File: src/rtl/edge_pkg.sv
// ---------------------------------------------------------------------------
// edge_pkg
//   Shared definitions for the streaming Sobel edge detector.
//   - PW_DEF      : default pixel / edge width
//   - edge_mode_e : output mode encoding (magnitude or binary threshold map)
//   - GW(pw)      : width of a signed Sobel gradient for pw-bit pixels
//   - MW(pw)      : width of the unsigned |Gx|+|Gy| magnitude
// ---------------------------------------------------------------------------
package edge_pkg;

   localparam int PW_DEF = 5;

   typedef enum logic {
      EDGE_MAG = 1'b0,
      EDGE_THR = 1'b1
   } edge_mode_e;

   // A 1-2-1 weighted column difference spans +/-(4*(2^pw-1)), which needs
   // pw+2 magnitude bits plus a sign bit.
   function automatic int GW(input int pw);
      return pw + 3;
   endfunction

   // Sum of two gradient magnitudes; one extra bit keeps it overflow-free.
   function automatic int MW(input int pw);
      return pw + 4;
   endfunction

endpackage

File: src/rtl/sobel_lane.sv
// ---------------------------------------------------------------------------
// sobel_lane
//   One output row of the Sobel detector. Takes the 3x3 neighbourhood of an
//   interior pixel (left/middle/right column, rows a=r-1, b=r, c=r+1),
//   registers Gx/Gy (pipeline stage S1) and derives the edge value
//   combinationally from those registers.
//   The centre pixel has zero weight in both kernels, so it is not a port.
// Ports
//   clk, reset        : clock, asynchronous active-low reset
//   en                : capture new gradients into S1
//   l_a, l_b, l_c     : left (oldest) column, rows a/b/c
//   m_a, m_c          : middle column, rows a/c
//   r_a, r_b, r_c     : right (newest) column, rows a/b/c
//   mode, thresh      : output mode and threshold (frame-latched upstream)
//   edge_val          : saturated magnitude or all-ones/zero threshold bit
// ---------------------------------------------------------------------------
module sobel_lane
   import edge_pkg::*;
#(
   parameter int PW = PW_DEF
) (
   input  logic          clk,
   input  logic          reset,
   input  logic          en,
   input  logic [PW-1:0] l_a,
   input  logic [PW-1:0] l_b,
   input  logic [PW-1:0] l_c,
   input  logic [PW-1:0] m_a,
   input  logic [PW-1:0] m_c,
   input  logic [PW-1:0] r_a,
   input  logic [PW-1:0] r_b,
   input  logic [PW-1:0] r_c,
   input  edge_mode_e    mode,
   input  logic [PW-1:0] thresh,
   output logic [PW-1:0] edge_val
);

   localparam int GWID = GW(PW);
   localparam int MWID = MW(PW);

   // Weighted sums are non-negative; their difference is kept as a
   // two's-complement bit pattern of GWID bits (the true result always fits).
   logic [GWID-1:0] sum_r, sum_l, sum_c, sum_a;
   logic [GWID-1:0] gx_next, gy_next;
   logic [GWID-1:0] gx, gy;
   logic [GWID-1:0] abs_x, abs_y;
   logic [MWID-1:0] mag;

   always_comb begin
      sum_r   = GWID'(r_a) + (GWID'(r_b) << 1) + GWID'(r_c);
      sum_l   = GWID'(l_a) + (GWID'(l_b) << 1) + GWID'(l_c);
      sum_c   = GWID'(l_c) + (GWID'(m_c) << 1) + GWID'(r_c);
      sum_a   = GWID'(l_a) + (GWID'(m_a) << 1) + GWID'(r_a);
      gx_next = sum_r - sum_l;
      gy_next = sum_c - sum_a;
   end

   // S1: gradient registers
   always_ff @(posedge clk or negedge reset) begin
      if (!reset) begin
         gx <= '0;
         gy <= '0;
      end else if (en) begin
         gx <= gx_next;
         gy <= gy_next;
      end
   end

   always_comb begin
      abs_x    = gx[GWID-1] ? (~gx + 1'b1) : gx;
      abs_y    = gy[GWID-1] ? (~gy + 1'b1) : gy;
      mag      = MWID'(abs_x) + MWID'(abs_y);
      edge_val = '0;
      if (mode == EDGE_THR) begin
         edge_val = (mag >= MWID'(thresh)) ? {PW{1'b1}} : {PW{1'b0}};
      end else begin
         edge_val = (mag > MWID'({PW{1'b1}})) ? {PW{1'b1}} : mag[PW-1:0];
      end
   end

endmodule

File: src/rtl/edge_stream_sobel.sv
// ---------------------------------------------------------------------------
// edge_stream_sobel
//   Streaming column-wise Sobel edge detector. Each valid cycle delivers one
//   column of NCH vertically adjacent pixels; the block keeps a 3-column
//   window and produces NCH-2 edge values (interior rows) per column from
//   the third column of a frame onwards.
// Ports
//   clk, reset   : clock, asynchronous active-low reset
//   in_valid     : pixel_in holds a column this cycle
//   load_end     : with in_valid, this column closes the frame
//   mode, thresh : output mode / threshold, latched on a frame's first column
//   pixel_in     : row r at [r*PW +: PW], r=0 is the top row
//   edge_out     : lane j (row j+1) at [j*PW +: PW]
//   readable     : edge_out carries a new result this cycle
//   frame_done   : one-cycle pulse when the last column's result has drained
//
// Handshake: there is no ready/backpressure. A column is accepted in every
// cycle in_valid is high; readable is a pure one-cycle qualifier two cycles
// after the accepted column, and edge_out holds its last value otherwise.
// ---------------------------------------------------------------------------
module edge_stream_sobel
   import edge_pkg::*;
#(
   parameter int PW  = PW_DEF,
   parameter int NCH = 5,
   parameter int CW  = 16
) (
   input  logic                  clk,
   input  logic                  reset,
   input  logic                  in_valid,
   input  logic                  load_end,
   input  logic                  mode,
   input  logic [PW-1:0]         thresh,
   input  logic [NCH*PW-1:0]     pixel_in,
   output logic [(NCH-2)*PW-1:0] edge_out,
   output logic                  readable,
   output logic                  frame_done
);

   localparam int NL = NCH - 2;

   // The window is the two previously accepted columns plus the incoming
   // one: S1 captures gradients in the same cycle the column is accepted,
   // which is what gives a two-register latency to edge_out.
   logic [NCH*PW-1:0] win_l;   // column k-2 when column k arrives
   logic [NCH*PW-1:0] win_m;   // column k-1
   logic [CW-1:0]     col_cnt; // index of the next column in this frame
   edge_mode_e        mode_q;
   logic [PW-1:0]     thresh_q;
   logic              v1;      // S1 holds a result
   logic              end1;    // S1 holds the frame's last column
   logic              has_result;
   logic [NL*PW-1:0]  lane_edge;

   assign has_result = (col_cnt >= CW'(2));

   always_ff @(posedge clk or negedge reset) begin
      if (!reset) begin
         win_l    <= '0;
         win_m    <= '0;
         col_cnt  <= '0;
         mode_q   <= EDGE_MAG;
         thresh_q <= '0;
      end else if (in_valid) begin
         win_l <= win_m;
         win_m <= pixel_in;
         if (col_cnt == '0) begin
            mode_q   <= edge_mode_e'(mode);
            thresh_q <= thresh;
         end
         // Clearing on the last column lets the next frame start next cycle
         // without ever pairing its columns with this frame's window.
         if (load_end) begin
            col_cnt <= '0;
         end else if (col_cnt != '1) begin
            col_cnt <= col_cnt + 1'b1;
         end
      end
   end

   for (genvar j = 0; j < NL; j++) begin : g_lane
      sobel_lane #(.PW(PW)) u_lane (
         .clk      (clk),
         .reset    (reset),
         .en       (in_valid),
         .l_a      (win_l[j*PW +: PW]),
         .l_b      (win_l[(j+1)*PW +: PW]),
         .l_c      (win_l[(j+2)*PW +: PW]),
         .m_a      (win_m[j*PW +: PW]),
         .m_c      (win_m[(j+2)*PW +: PW]),
         .r_a      (pixel_in[j*PW +: PW]),
         .r_b      (pixel_in[(j+1)*PW +: PW]),
         .r_c      (pixel_in[(j+2)*PW +: PW]),
         .mode     (mode_q),
         .thresh   (thresh_q),
         .edge_val (lane_edge[j*PW +: PW])
      );
   end

   // S2 plus the qualifier pipes. mode_q may be re-latched by a new frame in
   // the same edge that S2 captures the old frame's last result; S2 samples
   // the pre-edge value, so the old frame keeps its own mode.
   always_ff @(posedge clk or negedge reset) begin
      if (!reset) begin
         v1         <= 1'b0;
         end1       <= 1'b0;
         readable   <= 1'b0;
         frame_done <= 1'b0;
         edge_out   <= '0;
      end else begin
         v1         <= in_valid && has_result;
         end1       <= in_valid && load_end;
         readable   <= v1;
         frame_done <= end1;
         if (v1) begin
            edge_out <= lane_edge;
         end
      end
   end

endmodule
File: config.mk
export PLATFORM = asap7
export DESIGN_NAME = edge_stream_sobel
export DESIGN_NICKNAME = d
export VERILOG_FILES = /design/src/rtl/edge_pkg.sv /design/src/rtl/sobel_lane.sv /design/src/rtl/edge_stream_sobel.sv
export SDC_FILE = /design/constraint.sdc
export NUM_CORES = 1
export LEC_CHECK = 0
export BUFFER_PORTS_ARGS = -buffer_cell BUFx2_ASAP7_75t_R
export CELL_PAD_IN_SITES_DETAIL_PLACEMENT = 1
export CELL_PAD_IN_SITES_GLOBAL_PLACEMENT = 2
export CORE_AREA = 0.8 0.8 21.6 21.8
export CORNER = WC
export DETAILED_ROUTE_END_ITERATION = 8
export DIE_AREA = 0 0 22.4 22.6
export PLACE_DENSITY_LB_ADDON = 0.1
export SYNTH_ARGS = -nofsm -noshare
export SYNTH_HDL_FRONTEND = slang
export SYNTH_SLANG_ARGS = --single-unit
File: constraint.sdc
# times in ps, capacitances in fF
create_clock -name clk -period 2100 [get_ports clk]
set_input_delay 315 -clock clk [delete_from_list [all_inputs] [get_ports clk]]
set_output_delay 315 -clock clk [all_outputs]
set_load 5 [all_outputs]
## Yosys cells after proc, flatten, opt, wreduce, memory -nomap -nowiden

Cells that the tools add are included.

- Output and inout port bits: 17
- Flip-flop bits (word level): 139
- Input bits: 35

- Bitwise logic cells: 6
- Equality and inequality tests: 1
- Magnitude comparators: 7
- Add/subtract/negate cells: 38
- Reductions and logical operators: 6
- Mux-type cells: 17

Operators with widths:

| cell | count |
|---|---|
| $add 8x5->8 | 11 |
| $add 5x6->7 | 11 |
| $add 8x1->8 const B | 6 |
| $mux 8 | 6 |
| $not 8->8 | 6 |
| $sub 8x8->8 | 6 |
| $mux 5 | 9 |
| $mux 16 | 2 |
| $add 8x8->9 | 3 |
| $ge 9x5->1 | 3 |
| $gt 9x5->1 const B | 3 |
| $add 16x1->16 const B | 1 |
| $ge 16x2->1 const B | 1 |
| $logic_not 16->1 | 1 |
| $ne 16x16->1 const B | 1 |
| $reduce_and 2->1 | 2 |
| $logic_and 1x1->1 | 2 |
| $reduce_bool 2->1 | 1 |

## Depth between registers and ports, before layout

Gate-level depths: netlist of the first run.

- Depth in word-level cells: 7
- Depth in mapped cells: 16
- Mapped depth without buffers: 16

## Hierarchy

A second synthesis of the first run with hierarchy kept.

- Cell total of the unflattened synthesis: 1243
- Area, all modules: 166.941 um^2

By module, submodules not included:

| module | times used | area an instance (um^2) | cells each | seq. area each (um^2) |
|---|---|---|---|---|
| sobel_lane (g_lane[1].u_lane ...) | 2 | 34.219 | 270 | 5.686 |
| edge_stream_sobel | 1 | 63.525 | 432 | 34.496 |
| sobel_lane (g_lane[0].u_lane) | 1 | 34.977 | 271 | 5.686 |

## Worst setup path after synthesis of the first run

OpenSTA, ideal clock, no wires.

- Kind: input port to flip-flop
- Start: input port pixel_in[11]
- End: register g_lane[1].u_lane.gx[6]
- Buffers on the path: 0
- Cell stages on the path: 16
- Setup slack: 987.7 ps
- Data arrival time: 1077.6 ps
- Setup time: 34.7 ps
- Required time: 2065.3 ps
- Cells stage by stage: INVx1 > FAx1 > INVx1 > FAx1 > INVx1 > FAx1 > INVx1 > FAx1 > INVx1 > FAx1 > FAx1 > INVx1 > FAx1 > XNOR2x2 > XNOR2x2 > AO21x1

- Word-level cells in the longest chain between the ends: 3

RTL lines:

| item | line | RTL |
|---|---|---|
| from (decl) | edge_stream_sobel.sv:34 | `input logic [NCH*PW-1:0] pixel_in,` |
| $add 5x6->7 | sobel_lane.sv:50 | `sum_r = GWID'(r_a) + (GWID'(r_b) << 1) + GWID'(r_c);` |
| $add 8x5->8 | sobel_lane.sv:50 |  |
| $sub 8x8->8 | sobel_lane.sv:54 | `gx_next = sum_r - sum_l;` |
| to (signal assigned) | sobel_lane.sv:64 | `gx <= gx_next;` |
| to (decl) | sobel_lane.sv:45 | `logic [GWID-1:0] gx, gy;` |

Every way passes these cells.
A chain may end at the register's enable or synchronous reset.

## Final worst setup path of the first run

Ends and elaborated chain as after synthesis.

==> results of run 1 <==
==> cells by family (layout without fill, tap and decap cells) <==
group	Yosys count	count (layout)	synth area share
DFF	136	136	0.334
and+or+nand+nor	272	272	0.163
AOI/OAI and AO/OA	213	213	0.152
buffers and inverters	230	270	0.0759
xor gates and xnor gates	89	89	0.0927
other	1	136	0.000284
adders and majority gates	151	151	0.182
==> how the worst max path moves through the flow <==
stage	startpoint	slack (ps)	cells past startpoint	endpoint
3_3_place_gp	pixel_in[11]	879	17	g_lane[1].u_lane.gx[6]
3_5_place_dp	pixel_in[11]	867	17	g_lane[1].u_lane.gx[6]
2_1_floorplan	pixel_in[11]	988	16	g_lane[1].u_lane.gx[6]
5_1_grt	pixel_in[11]	957	17	g_lane[1].u_lane.gx[6]
4_1_cts	pixel_in[11]	1000	17	g_lane[1].u_lane.gx[6]
6_report	pixel_in[11]	1002	17	g_lane[1].u_lane.gx[6]
==> sequential cells by signal (all words and copies together), names as in the netlist <==
| signal | cells |
|---|---|
| win_l | 25 |
| v1 | 1 |
| readable | 1 |
| end1 | 1 |
| win_m | 25 |
| col_cnt | 16 |
| thresh_q | 5 |
| mode_q | 1 |
| frame_done | 1 |
| g_lane.u_lane.gy | 24 |
| edge_out | 15 |
| g_lane.u_lane.gx | 21 |
==> cells in the mapped netlist, types with 3 or more instances <==
cell         number
NOR2x1           49
AOI21x1          27
AO22x1            4
OR4x1             9
FAx1            113
AND2x2           49
MAJx2            38
DFFASRHQNx1     136
OA31x2            3
BUFx6f            3
OA21x2           57
OR2x2            27
OAI21x1          19
XOR2x2           21
XNOR2x2          67
AND4x1           16
AND3x1           19
BUFx2            44
AND5x1            9
OR3x1            24
AOI22x1          11
OA211x2           8
OA22x2            7
AO21x1           67
NAND2x1          59
INVx1           182
OAI22x1           5
NOR3x1            8
==> cell type report <==
class / count / area (um2) / share of cell area
Multi-Input combinational cell: 725 / 90.9 / 0.532
Sequential cell: 136 / 51.6 / 0.302
Inverter: 182 / 8.00 / 0.0469
Tie cell: 136 / 5.95 / 0.0349
Clock buffer: 25 / 4.87 / 0.0285
Tap cell: 154 / 4.49 / 0.0263
Timing Repair Buffer: 56 / 4.32 / 0.0253
Clock inverter: 7 / 0.598 / 0.00350
==> metrics by stage <==
step	std cells	instance area (um2)	worst slack (ps)	hold WS (ps)
2_1_floorplan	1227	160	988	67.2
3_3_place_gp	1389	165	879	69.7
3_5_place_dp	1389	165	867	70.2
4_1_cts	1421	171	1000	69.8
5_1_grt	1421	171	957	73.1
6_report	1421	171	1002	68.7
==> report_power, final <==
group          internal [W]  switching (W)  total (W)
sequential        0.0000800      0.0000279   0.000108
clock             0.0000388      0.0000255  0.0000644
combinational      0.000166       0.000154   0.000322
total              0.000285       0.000208   0.000494
==> metal layers <==
metal / vias up / GRT usage / routed length, um
M7: - / 0 / 0
M6: 0 / 0 / 0
M5: 0 / 0.0208 / 67
M4: 59 / 0.0152 / 121
M3: 258 / 0.168 / 1680
M2: 5897 / 0.200 / 1440
M1: 3455 / - / -
==> worst reg2reg max path, stage delays in order, from the launching register on <==
cell and delay (ps):
DFFASRHQNx1 148, OR2x2 67, FAx1 106, FAx1 57, INVx1 37, MAJx2 49, MAJx2 46, FAx1 193
FAx1 186, FAx1 68, XOR2x2 47, OA21x2 30
==> results.py, run 1 <==
metrics = {
    "status": {
        "status": "complete, no violations",
    },
    "yosys": {
        "async_reset_ff_frac": 1.00,
        "synth_area_um2": 154,
        "syn_area_per_cell_um2": 0.141,
        "ys_ff_latch": 136,
        "synth_flop_cell": "DFFASRHQNx1",
        "synth_cells": 1092,
        "synth_area_leaders": "DFFASRHQNx1 33%, FAx1 15%, XNOR2x2 7.0%, INVx1 5.2%, AO21x1 3.8%",
        "ys_warn_count": 1,
        "ys_seq_area_frac": 0.334,
        "ys_types": 36,
        "yosysTopAreaCellShare": 0.334,
        "yosys.area.top_type": "DFFASRHQNx1",
    },
    "worst_setup_path": {
        "cp-end-kind": "flip-flop",
        "critPathSlowestCell": "FAx1",
        "r2r_cells": 11,
        "worstSetupPathType": "in -> reg",
        "r2r_slack_ps": 1035,
        "worstReg2RegEnd": "g_lane[2].u_lane.gy[6]",
        "cp_slowest_stage_delay_ps": 136,
        "path_delay_family": "adder cells",
        "start_kind": "primary input",
        "critPathMostFrequentCell": "FAx1",
        "required_ps": 2189,
        "worstPathCellList": "BUFx2 -> INVx1 -> FAx1 -> INVx1 -> FAx1 -> INVx1 -> FAx1 -> INVx1 -> FAx1 -> INVx1 -> FAx1 -> FAx1 -> INVx1 -> FAx1 -> XNOR2x2 -> XNOR2x2 -> AO21x1",
        "worst_ep_arrival_time_ps": 1187,
        "crit_buf_inv": 7,
        "crit_fanout": 5,
        "r2r_start": "win_l[11]",
    },
    "clock_network": {
        "insertion_delay_ps": 129,
        "cts_max_path_buffers": 2,
        "cts_made_buffers": 17,
        "holdBufCountCts": 0,
        "cts_sinks": 136,
        "h-tree-depth": 4,
        "cts_root_buf": "BUFx4",
        "post_cts.repair.setup_buffers": 0,
        "ctsResizeCount": 0,
        "cts_tree": "done",
        "clk_pin_slew_ps": 25,
    },
    "global_route": {
        "grt_max_degree": 74,
        "grt_pass1_wl_um": 5190,
        "grt_pass1_vias": 9240,
        "grt_usage": 0.0827,
        "overflow": 0,
    },
    "detailed_routing": {
        "drtAntennaViolNets": 0,
        "drc": 0,
        "vias_per_cell": 6.80,
        "drt_wl_total_um": 3320,
        "vias": 9669,
        "drt_first_pass_iters": 4,
        "dr.first_iter.drc_count": 216,
        "wl_per_cell_um": 2.33,
    },
    "timing": {
        "tightest_slew_ps": 274,
        "finalCriticalPeriod_ps": 1098,
        "setup_violations": 0,
        "hold_viol": 0,
        "clock_skew_ps": 7.93,
        "min_period_over_period": 0.523,
        "fmax_mhz": 911,
        "drv_slew": 0,
        "setup_tns_ps": 0,
        "slew_headroom": 0.145,
        "rsz0062_at_grt": "false",
    },
    "layout": {
        "num-nets-final": 1402,
        "layout-drive-gt1-share": 0.290,
        "mostFrequentLayoutCells": "181 x INVx1, 136 x DFFASRHQNx1, 136 x TIEHIx1, 113 x FAx1",
        "area_growth_pct": 10.7,
        "antenna_cells": 0,
        "fin_util": 0.395,
        "num-fill-cells": 2598,
        "mostFrequentLayoutCell": "INVx1",
    },
    "worst_hold_path": {
        "min-delay-start": "end1",
        "hold_path.class": "reg -> reg",
        "min_to": "frame_done",
        "min_path_cells": 1,
    },
    "floorplan": {
        "initial_utilization": 0.357,
        "dieArea_um2": 506,
        "die_w_um": 22.4,
        "core_area_um2": 432,
        "die_h_um": 22.6,
        "rows": 77,
        "ioPinCount": 52,
    },
    "power_and_ir_drop": {
        "p_per_area_mw_per_mm2": 2900,
        "vdd_drop_max_uv": 1090,
        "p_leak_nw": 1420,
        "total_power_w": 0.000494,
    },
    "placement": {
        "io_buffer_count": 51,
        "gp_congestion": 0.549,
        "post-dp-hpwl_um": 2590,
    },
    "flow_run": {
        "cap_viol_max_count": 0,
    },
}
Note: power is estimated with default switching activity, not from simulation.
==> run 2, diff against run 1 <==
==> constraint.sdc (replaced) <==
# times in ps, capacitances in fF
create_clock -name clk -period 1130 [get_ports clk]
set_input_delay 169.5 -clock clk [delete_from_list [all_inputs] [get_ports clk]]
set_output_delay 169.5 -clock clk [all_outputs]
set_load 5 [all_outputs]
==> results.py, run 2 (same netlist as run 1, synthesis figures left out) <==
metrics = {
    "worst_setup_path": {
        "critPathSlowestCell": "FAx1",
        "cp-end-kind": "flip-flop",
        "cp_slowest_stage_delay_ps": 207,
        "r2r_cells": 12,
        "worstSetupPathType": "reg -> reg",
        "worstPathCellList": "OR2x2 -> FAx1 -> FAx1 -> INVx1 -> MAJx2 -> MAJx2 -> FAx1 -> FAx1 -> BUFx2 -> FAx1 -> XOR2x2 -> OA21x2",
        "start_kind": "flip-flop",
        "r2r_start": "win_l[11]",
        "worstReg2RegEnd": "g_lane[2].u_lane.gy[6]",
        "required_ps": 1226,
        "r2r_slack_ps": 101,
        "worst_ep_arrival_time_ps": 1125,
        "critPathMostFrequentCell": "FAx1",
        "crit_fanout": 8,
    },
    "detailed_routing": {
        "drc": 0,
        "drtAntennaViolNets": 0,
        "vias": 9725,
        "dr.first_iter.drc_count": 239,
        "drt_wl_total_um": 3330,
        "drt_first_pass_iters": 4,
        "vias_per_cell": 6.81,
        "wl_per_cell_um": 2.34,
    },
    "layout": {
        "num-fill-cells": 2577,
        "mostFrequentLayoutCells": "181 x INVx1, 136 x DFFASRHQNx1, 136 x TIEHIx1, 113 x FAx1",
        "mostFrequentLayoutCell": "INVx1",
        "multiInputGateArea_um2": 90.9,
        "final-seq-area_um2": 51.6,
        "antenna_cells": 0,
        "largest_registers": "win_l: 25 flops, win_m: 25 flops, g_lane.u_lane.gy: 24 flops",
        "area_growth_pct": 11.2,
        "fin_util": 0.396,
        "layout-drive-gt1-share": 0.293,
        "num-nets-final": 1408,
        "final_area_um2": 171,
    },
    "power_and_ir_drop": {
        "p_per_area_mw_per_mm2": 5400,
        "p_leak_nw": 1430,
        "vdd_drop_max_uv": 2130,
    },
    "clock_network": {
        "cts_tree": "done",
        "holdBufCountCts": 0,
        "cts_made_buffers": 17,
        "cts_sinks": 136,
        "cts_root_buf": "BUFx4",
        "clk_pin_slew_ps": 24,
        "post_cts.repair.setup_buffers": 0,
        "ctsResizeCount": 0,
        "insertion_delay_ps": 129,
        "cts_max_path_buffers": 2,
        "h-tree-depth": 4,
    },
    "flow_run": {
        "cap_viol_max_count": 0,
    },
    "floorplan": {
        "ioPinCount": 52,
        "rows": 77,
        "core_area_um2": 432,
        "dieArea_um2": 506,
        "initial_utilization": 0.357,
        "die_w_um": 22.4,
        "die_h_um": 22.6,
    },
    "global_route": {
        "grt_pass1_vias": 9296,
        "grt_usage": 0.0833,
        "grt_max_degree": 70,
        "overflow": 0,
        "grt_pass1_wl_um": 5230,
    },
    "placement": {
        "gp_congestion": 0.542,
        "io_buffer_count": 51,
        "post-dp-hpwl_um": 2650,
        "dpl-instance-area_um2": 166,
        "dp_slack_ps": 55.8,
    },
    "timing": {
        "finalCriticalPeriod_ps": 1029,
        "hold_viol": 0,
        "slew_headroom": 0.0711,
        "whs_ps": 45.6,
        "clock_skew_ps": 7.71,
        "min_period_over_period": 0.911,
        "tightest_slew_ps": 297,
        "setup_violations": 0,
        "fmax_mhz": 972,
        "rsz0062_at_grt": "false",
        "drv_slew": 0,
        "setup_ws_ps": 101,
        "setup_tns_ps": 0,
    },
    "worst_hold_path": {
        "hold_path.class": "in -> async",
    },
    "status": {
        "status": "complete, no violations",
    },
}
[run 2: cell types whose count changed in the layout (fill, tap and decap cells not counted), sizes merged]
cell | previous run | this run
BUF | 81 | 92
INV | 189 | 184
[run 2: how the worst max path moves through the flow]
stage / slack (ps) / depth (start not counted) / from / to
final: 101 / 12 / win_l[11] / g_lane[2].u_lane.gy[6]
after floorplan: 124 / 13 / win_l[11] / g_lane[2].u_lane.gy[6]
after global placement: 60 / 17 / pixel_in[11] / g_lane[1].u_lane.gx[6]
after global routing: 49 / 13 / win_l[11] / g_lane[2].u_lane.gy[6]
after CTS: 86 / 12 / win_l[11] / g_lane[2].u_lane.gy[6]
after detailed placement: 56 / 17 / pixel_in[11] / g_lane[1].u_lane.gx[6]
[run 2: per-stage QoR]
| step | power (W) | std cells |
|---|---|---|
| floorplan | 0.000734 | 1227 |
| global placement | 0.000809 | 1395 |
| detailed placement | 0.000814 | 1395 |
| CTS | 0.000939 | 1427 |
| global route | 0.000974 | 1427 |
| finish | 0.000926 | 1427 |
[run 2: area by class of cell]
type,count,share of cell area
timing repair buffer,62,0.0278
multi-input combinational,725,0.530
tap,154,0.0262
clock buffer,30,0.0323
inverter,182,0.0467
sequential,136,0.301
clock inverter,2,0.00102
tie,136,0.0347
[run 2: worst max-delay path, delay by kind of cell, from the launching register on]
kind,cells,cell delay (ps)
fa+ha+maj,7,618
flops,1,147
buf+inv,2,92
simple gates,1,65
xor+xnor,1,43
compound gates,1,30
[run 2: per-layer routing]
metal	wire (um)	vias to the layer above	global-route usage
M1	-	3463	-
M2	1480	5929	0.207
M3	1660	274	0.164
M4	121	59	0.0142
M5	80	0	0.0221
M6	0	0	0
M7	0	-	0
[run 2: where the power goes]
part	leakage, nW	internal (W)	switching, W	total [W]
Combinational	975	0.000311	0.000290	0.000602
Clock	115	0.0000786	0.0000453	0.000124
Sequential	338	0.000149	0.0000509	0.000200
==> run 3, diff against run 2 <==
--- a/config.mk
+++ b/config.mk
@@ -8,11 +8,13 @@
 export BUFFER_PORTS_ARGS = -buffer_cell BUFx2_ASAP7_75t_R
 export CELL_PAD_IN_SITES_DETAIL_PLACEMENT = 1
 export CELL_PAD_IN_SITES_GLOBAL_PLACEMENT = 2
-export CORE_AREA = 0.8 0.8 21.6 21.8
+export CORE_AREA = 0.8 0.8 22.5 22.7
 export CORNER = WC
 export DETAILED_ROUTE_END_ITERATION = 8
-export DIE_AREA = 0 0 22.4 22.6
+export DIE_AREA = 0 0 23.3 23.5
 export PLACE_DENSITY_LB_ADDON = 0.1
 export SYNTH_ARGS = -nofsm -noshare
 export SYNTH_HDL_FRONTEND = slang
+export SYNTH_HIERARCHICAL = 1
+export SYNTH_MINIMUM_KEEP_SIZE = 0
 export SYNTH_SLANG_ARGS = --single-unit
==> results.py, run 3 <==
metrics = {
    "status": {
        "status": "complete, no violations",
    },
    "timing": {
        "drv_slew": 0,
        "hold_viol": 0,
        "slew_headroom": 0.0614,
        "setup_tns_ps": 0,
        "rsz0062_at_grt": "false",
        "min_period_over_period": 0.784,
        "clock_skew_ps": 14.1,
        "finalCriticalPeriod_ps": 886,
        "tightest_slew_ps": 300,
        "fmax_mhz": 1130,
        "setup_ws_ps": 244,
        "setup_violations": 0,
    },
    "detailed_routing": {
        "vias": 10600,
        "dr.first_iter.drc_count": 317,
        "vias_per_cell": 6.68,
        "drt_wl_total_um": 3580,
        "wl_per_cell_um": 2.26,
        "drtAntennaViolNets": 0,
        "drt_first_pass_iters": 3,
        "drc": 0,
    },
    "worst_hold_path": {
        "hold_path.class": "in -> async",
    },
    "yosys": {
        "synth_cells": 1243,
        "synth_area_um2": 167,
        "ys_ff_latch": 136,
        "synth_area_leaders": "DFFASRHQNx1 31%, FAx1 15%, INVx1 7.8%, XNOR2x2 4.7%, OA21x2 4.2%",
        "syn_area_per_cell_um2": 0.134,
        "ys_seq_area_frac": 0.309,
        "ys_types": 45,
        "synth_flop_cell": "DFFASRHQNx1",
        "async_reset_ff_frac": 1.00,
        "yosys.area.top_type": "DFFASRHQNx1",
        "yosysMostFrequentCell": "INVx1",
        "ys_warn_count": 35,
        "synth_commonest_cells": "299 x INVx1, 136 x DFFASRHQNx1, 125 x FAx1",
        "yosysTopAreaCellShare": 0.309,
    },
    "placement": {
        "dp_slack_ps": 188,
        "post-dp-hpwl_um": 2790,
        "io_buffer_count": 51,
        "gp_congestion": 0.551,
        "placedCellCount": 1550,
    },
    "worst_setup_path": {
        "start_kind": "flip-flop",
        "cp-end-kind": "flip-flop",
        "path_delay_family": "adder cells",
        "crit_fanout": 8,
        "crit_buf_inv": 2,
        "worstSetupPathType": "reg -> reg",
        "cp_slowest_stage_delay_ps": 159,
        "worst_ep_arrival_time_ps": 972,
        "required_ps": 1216,
        "critPathSlowestCell": "FAx1",
        "worstPathCellList": "INVx1 -> INVx1 -> FAx1 -> FAx1 -> FAx1 -> AND2x2 -> FAx1 -> MAJx2 -> MAJx2 -> MAJx2 -> MAJx2 -> OA21x2",
    },
    "clock_network": {
        "holdBufCountCts": 0,
        "insertion_delay_ps": 123,
        "cts_max_path_buffers": 2,
        "ctsResizeCount": 0,
        "cts_sinks": 136,
        "h-tree-depth": 4,
        "clk_pin_slew_ps": 19,
        "post_cts.repair.setup_buffers": 0,
        "cts_made_buffers": 17,
        "cts_root_buf": "BUFx8",
        "cts_tree": "done",
    },
    "global_route": {
        "grt_pass1_vias": 9965,
        "grt_usage": 0.0830,
        "grt_pass1_wl_um": 5580,
        "overflow": 0,
        "grt_max_degree": 70,
    },
    "layout": {
        "num-nets-final": 1567,
        "fin_util": 0.389,
        "antenna_cells": 0,
        "mostFrequentLayoutCells": "298 x INVx1, 136 x DFFASRHQNx1, 136 x TIEHIx1, 125 x FAx1",
        "mostFrequentLayoutCell": "INVx1",
        "layout-drive-gt1-share": 0.292,
        "area_growth_pct": 10.5,
        "largest_registers": "win_l: 25 flops, win_m: 25 flops, g_lane.u_lane/gy: 24 flops",
        "fin_cells": 1580,
    },
    "floorplan": {
        "ioPinCount": 52,
        "initial_utilization": 0.353,
        "die_w_um": 23.3,
        "dieArea_um2": 548,
        "core_area_um2": 474,
        "die_h_um": 23.5,
        "rows": 81,
    },
    "power_and_ir_drop": {
        "p_per_area_mw_per_mm2": 5690,
        "seqPwrFrac": 0.186,
        "intPower_w": 0.000614,
        "swShare": 0.413,
        "clkPwrFrac": 0.144,
        "p_leak_nw": 1520,
        "vdd_drop_max_uv": 2080,
        "p_sw_w": 0.000434,
        "pwr-share-comb": 0.670,
        "total_power_w": 0.00105,
    },
    "flow_run": {
        "cap_viol_max_count": 0,
    },
}
[run 3: cell type report]
class	count	area [um2]
Multi-Input combinational cell	759	97.6
Timing Repair Buffer	58	4.40
Clock inverter	5	0.408
Inverter	299	13.1
Tie cell	136	5.95
Clock buffer	25	6.66
Sequential cell	136	51.6
Fill cell	2851	289
Tap cell	162	4.72
[run 3: through the flow]
step	area, um2	hold WS [ps]
floorplan	173	67.2
global placement	177	70.9
detailed placement	177	73.1
CTS	184	68.6
global route	184	61.7
finish	184	62.4
[run 3: power groups by stage]
stage,sequential [W],clock (W),combinational (W)
finish,0.000195,0.000151,0.000703
global route,0.000199,0.000160,0.000743
CTS,0.000196,0.000154,0.000710
detailed placement,0.000198,0,0.000708
global placement,0.000198,0,0.000705
floorplan,0.000179,0,0.000648
[run 3: path summary, 6_finish.rpt]
path | endpoint | slack [ps] | from | cells past startpoint
max | g_lane[0].u_lane/gy[7] | 244 | win_l[10] | 12
min | col_cnt[11] | 62 | reset | 1
max reg2reg | g_lane[0].u_lane/gy[7] | 244 | win_l[10] | 12
min reg2reg | frame_done | 71 | end1 | 1
max in group asynchronous | col_cnt[10] | 842 | reset | 2
min in group clk | frame_done | 71 | end1 | 1
[run 3: kinds of logic after synthesis]
| group | count (synthesis) | synth area share |
|---|---|---|
| buffers and inverters | 344 | 0.105 |
| AND/OR/NAND/NOR | 273 | 0.156 |
| AO/OA/AOI/OAI | 236 | 0.163 |
| adder cells (fa/ha/maj) | 166 | 0.185 |
| flip-flops | 136 | 0.309 |
| XOR/XNOR | 84 | 0.0808 |
| other | 4 | 0.00105 |
[run 3: metal layers]
metal | routed length [um] | vias up | track usage
M7 | 0 | - | 0
M6 | 0 | 0 | 0
M5 | 80 | 0 | 0.0222
M4 | 176 | 47 | 0.0222
M3 | 1680 | 317 | 0.153
M2 | 1640 | 6370 | 0.213
M1 | - | 3820 | -
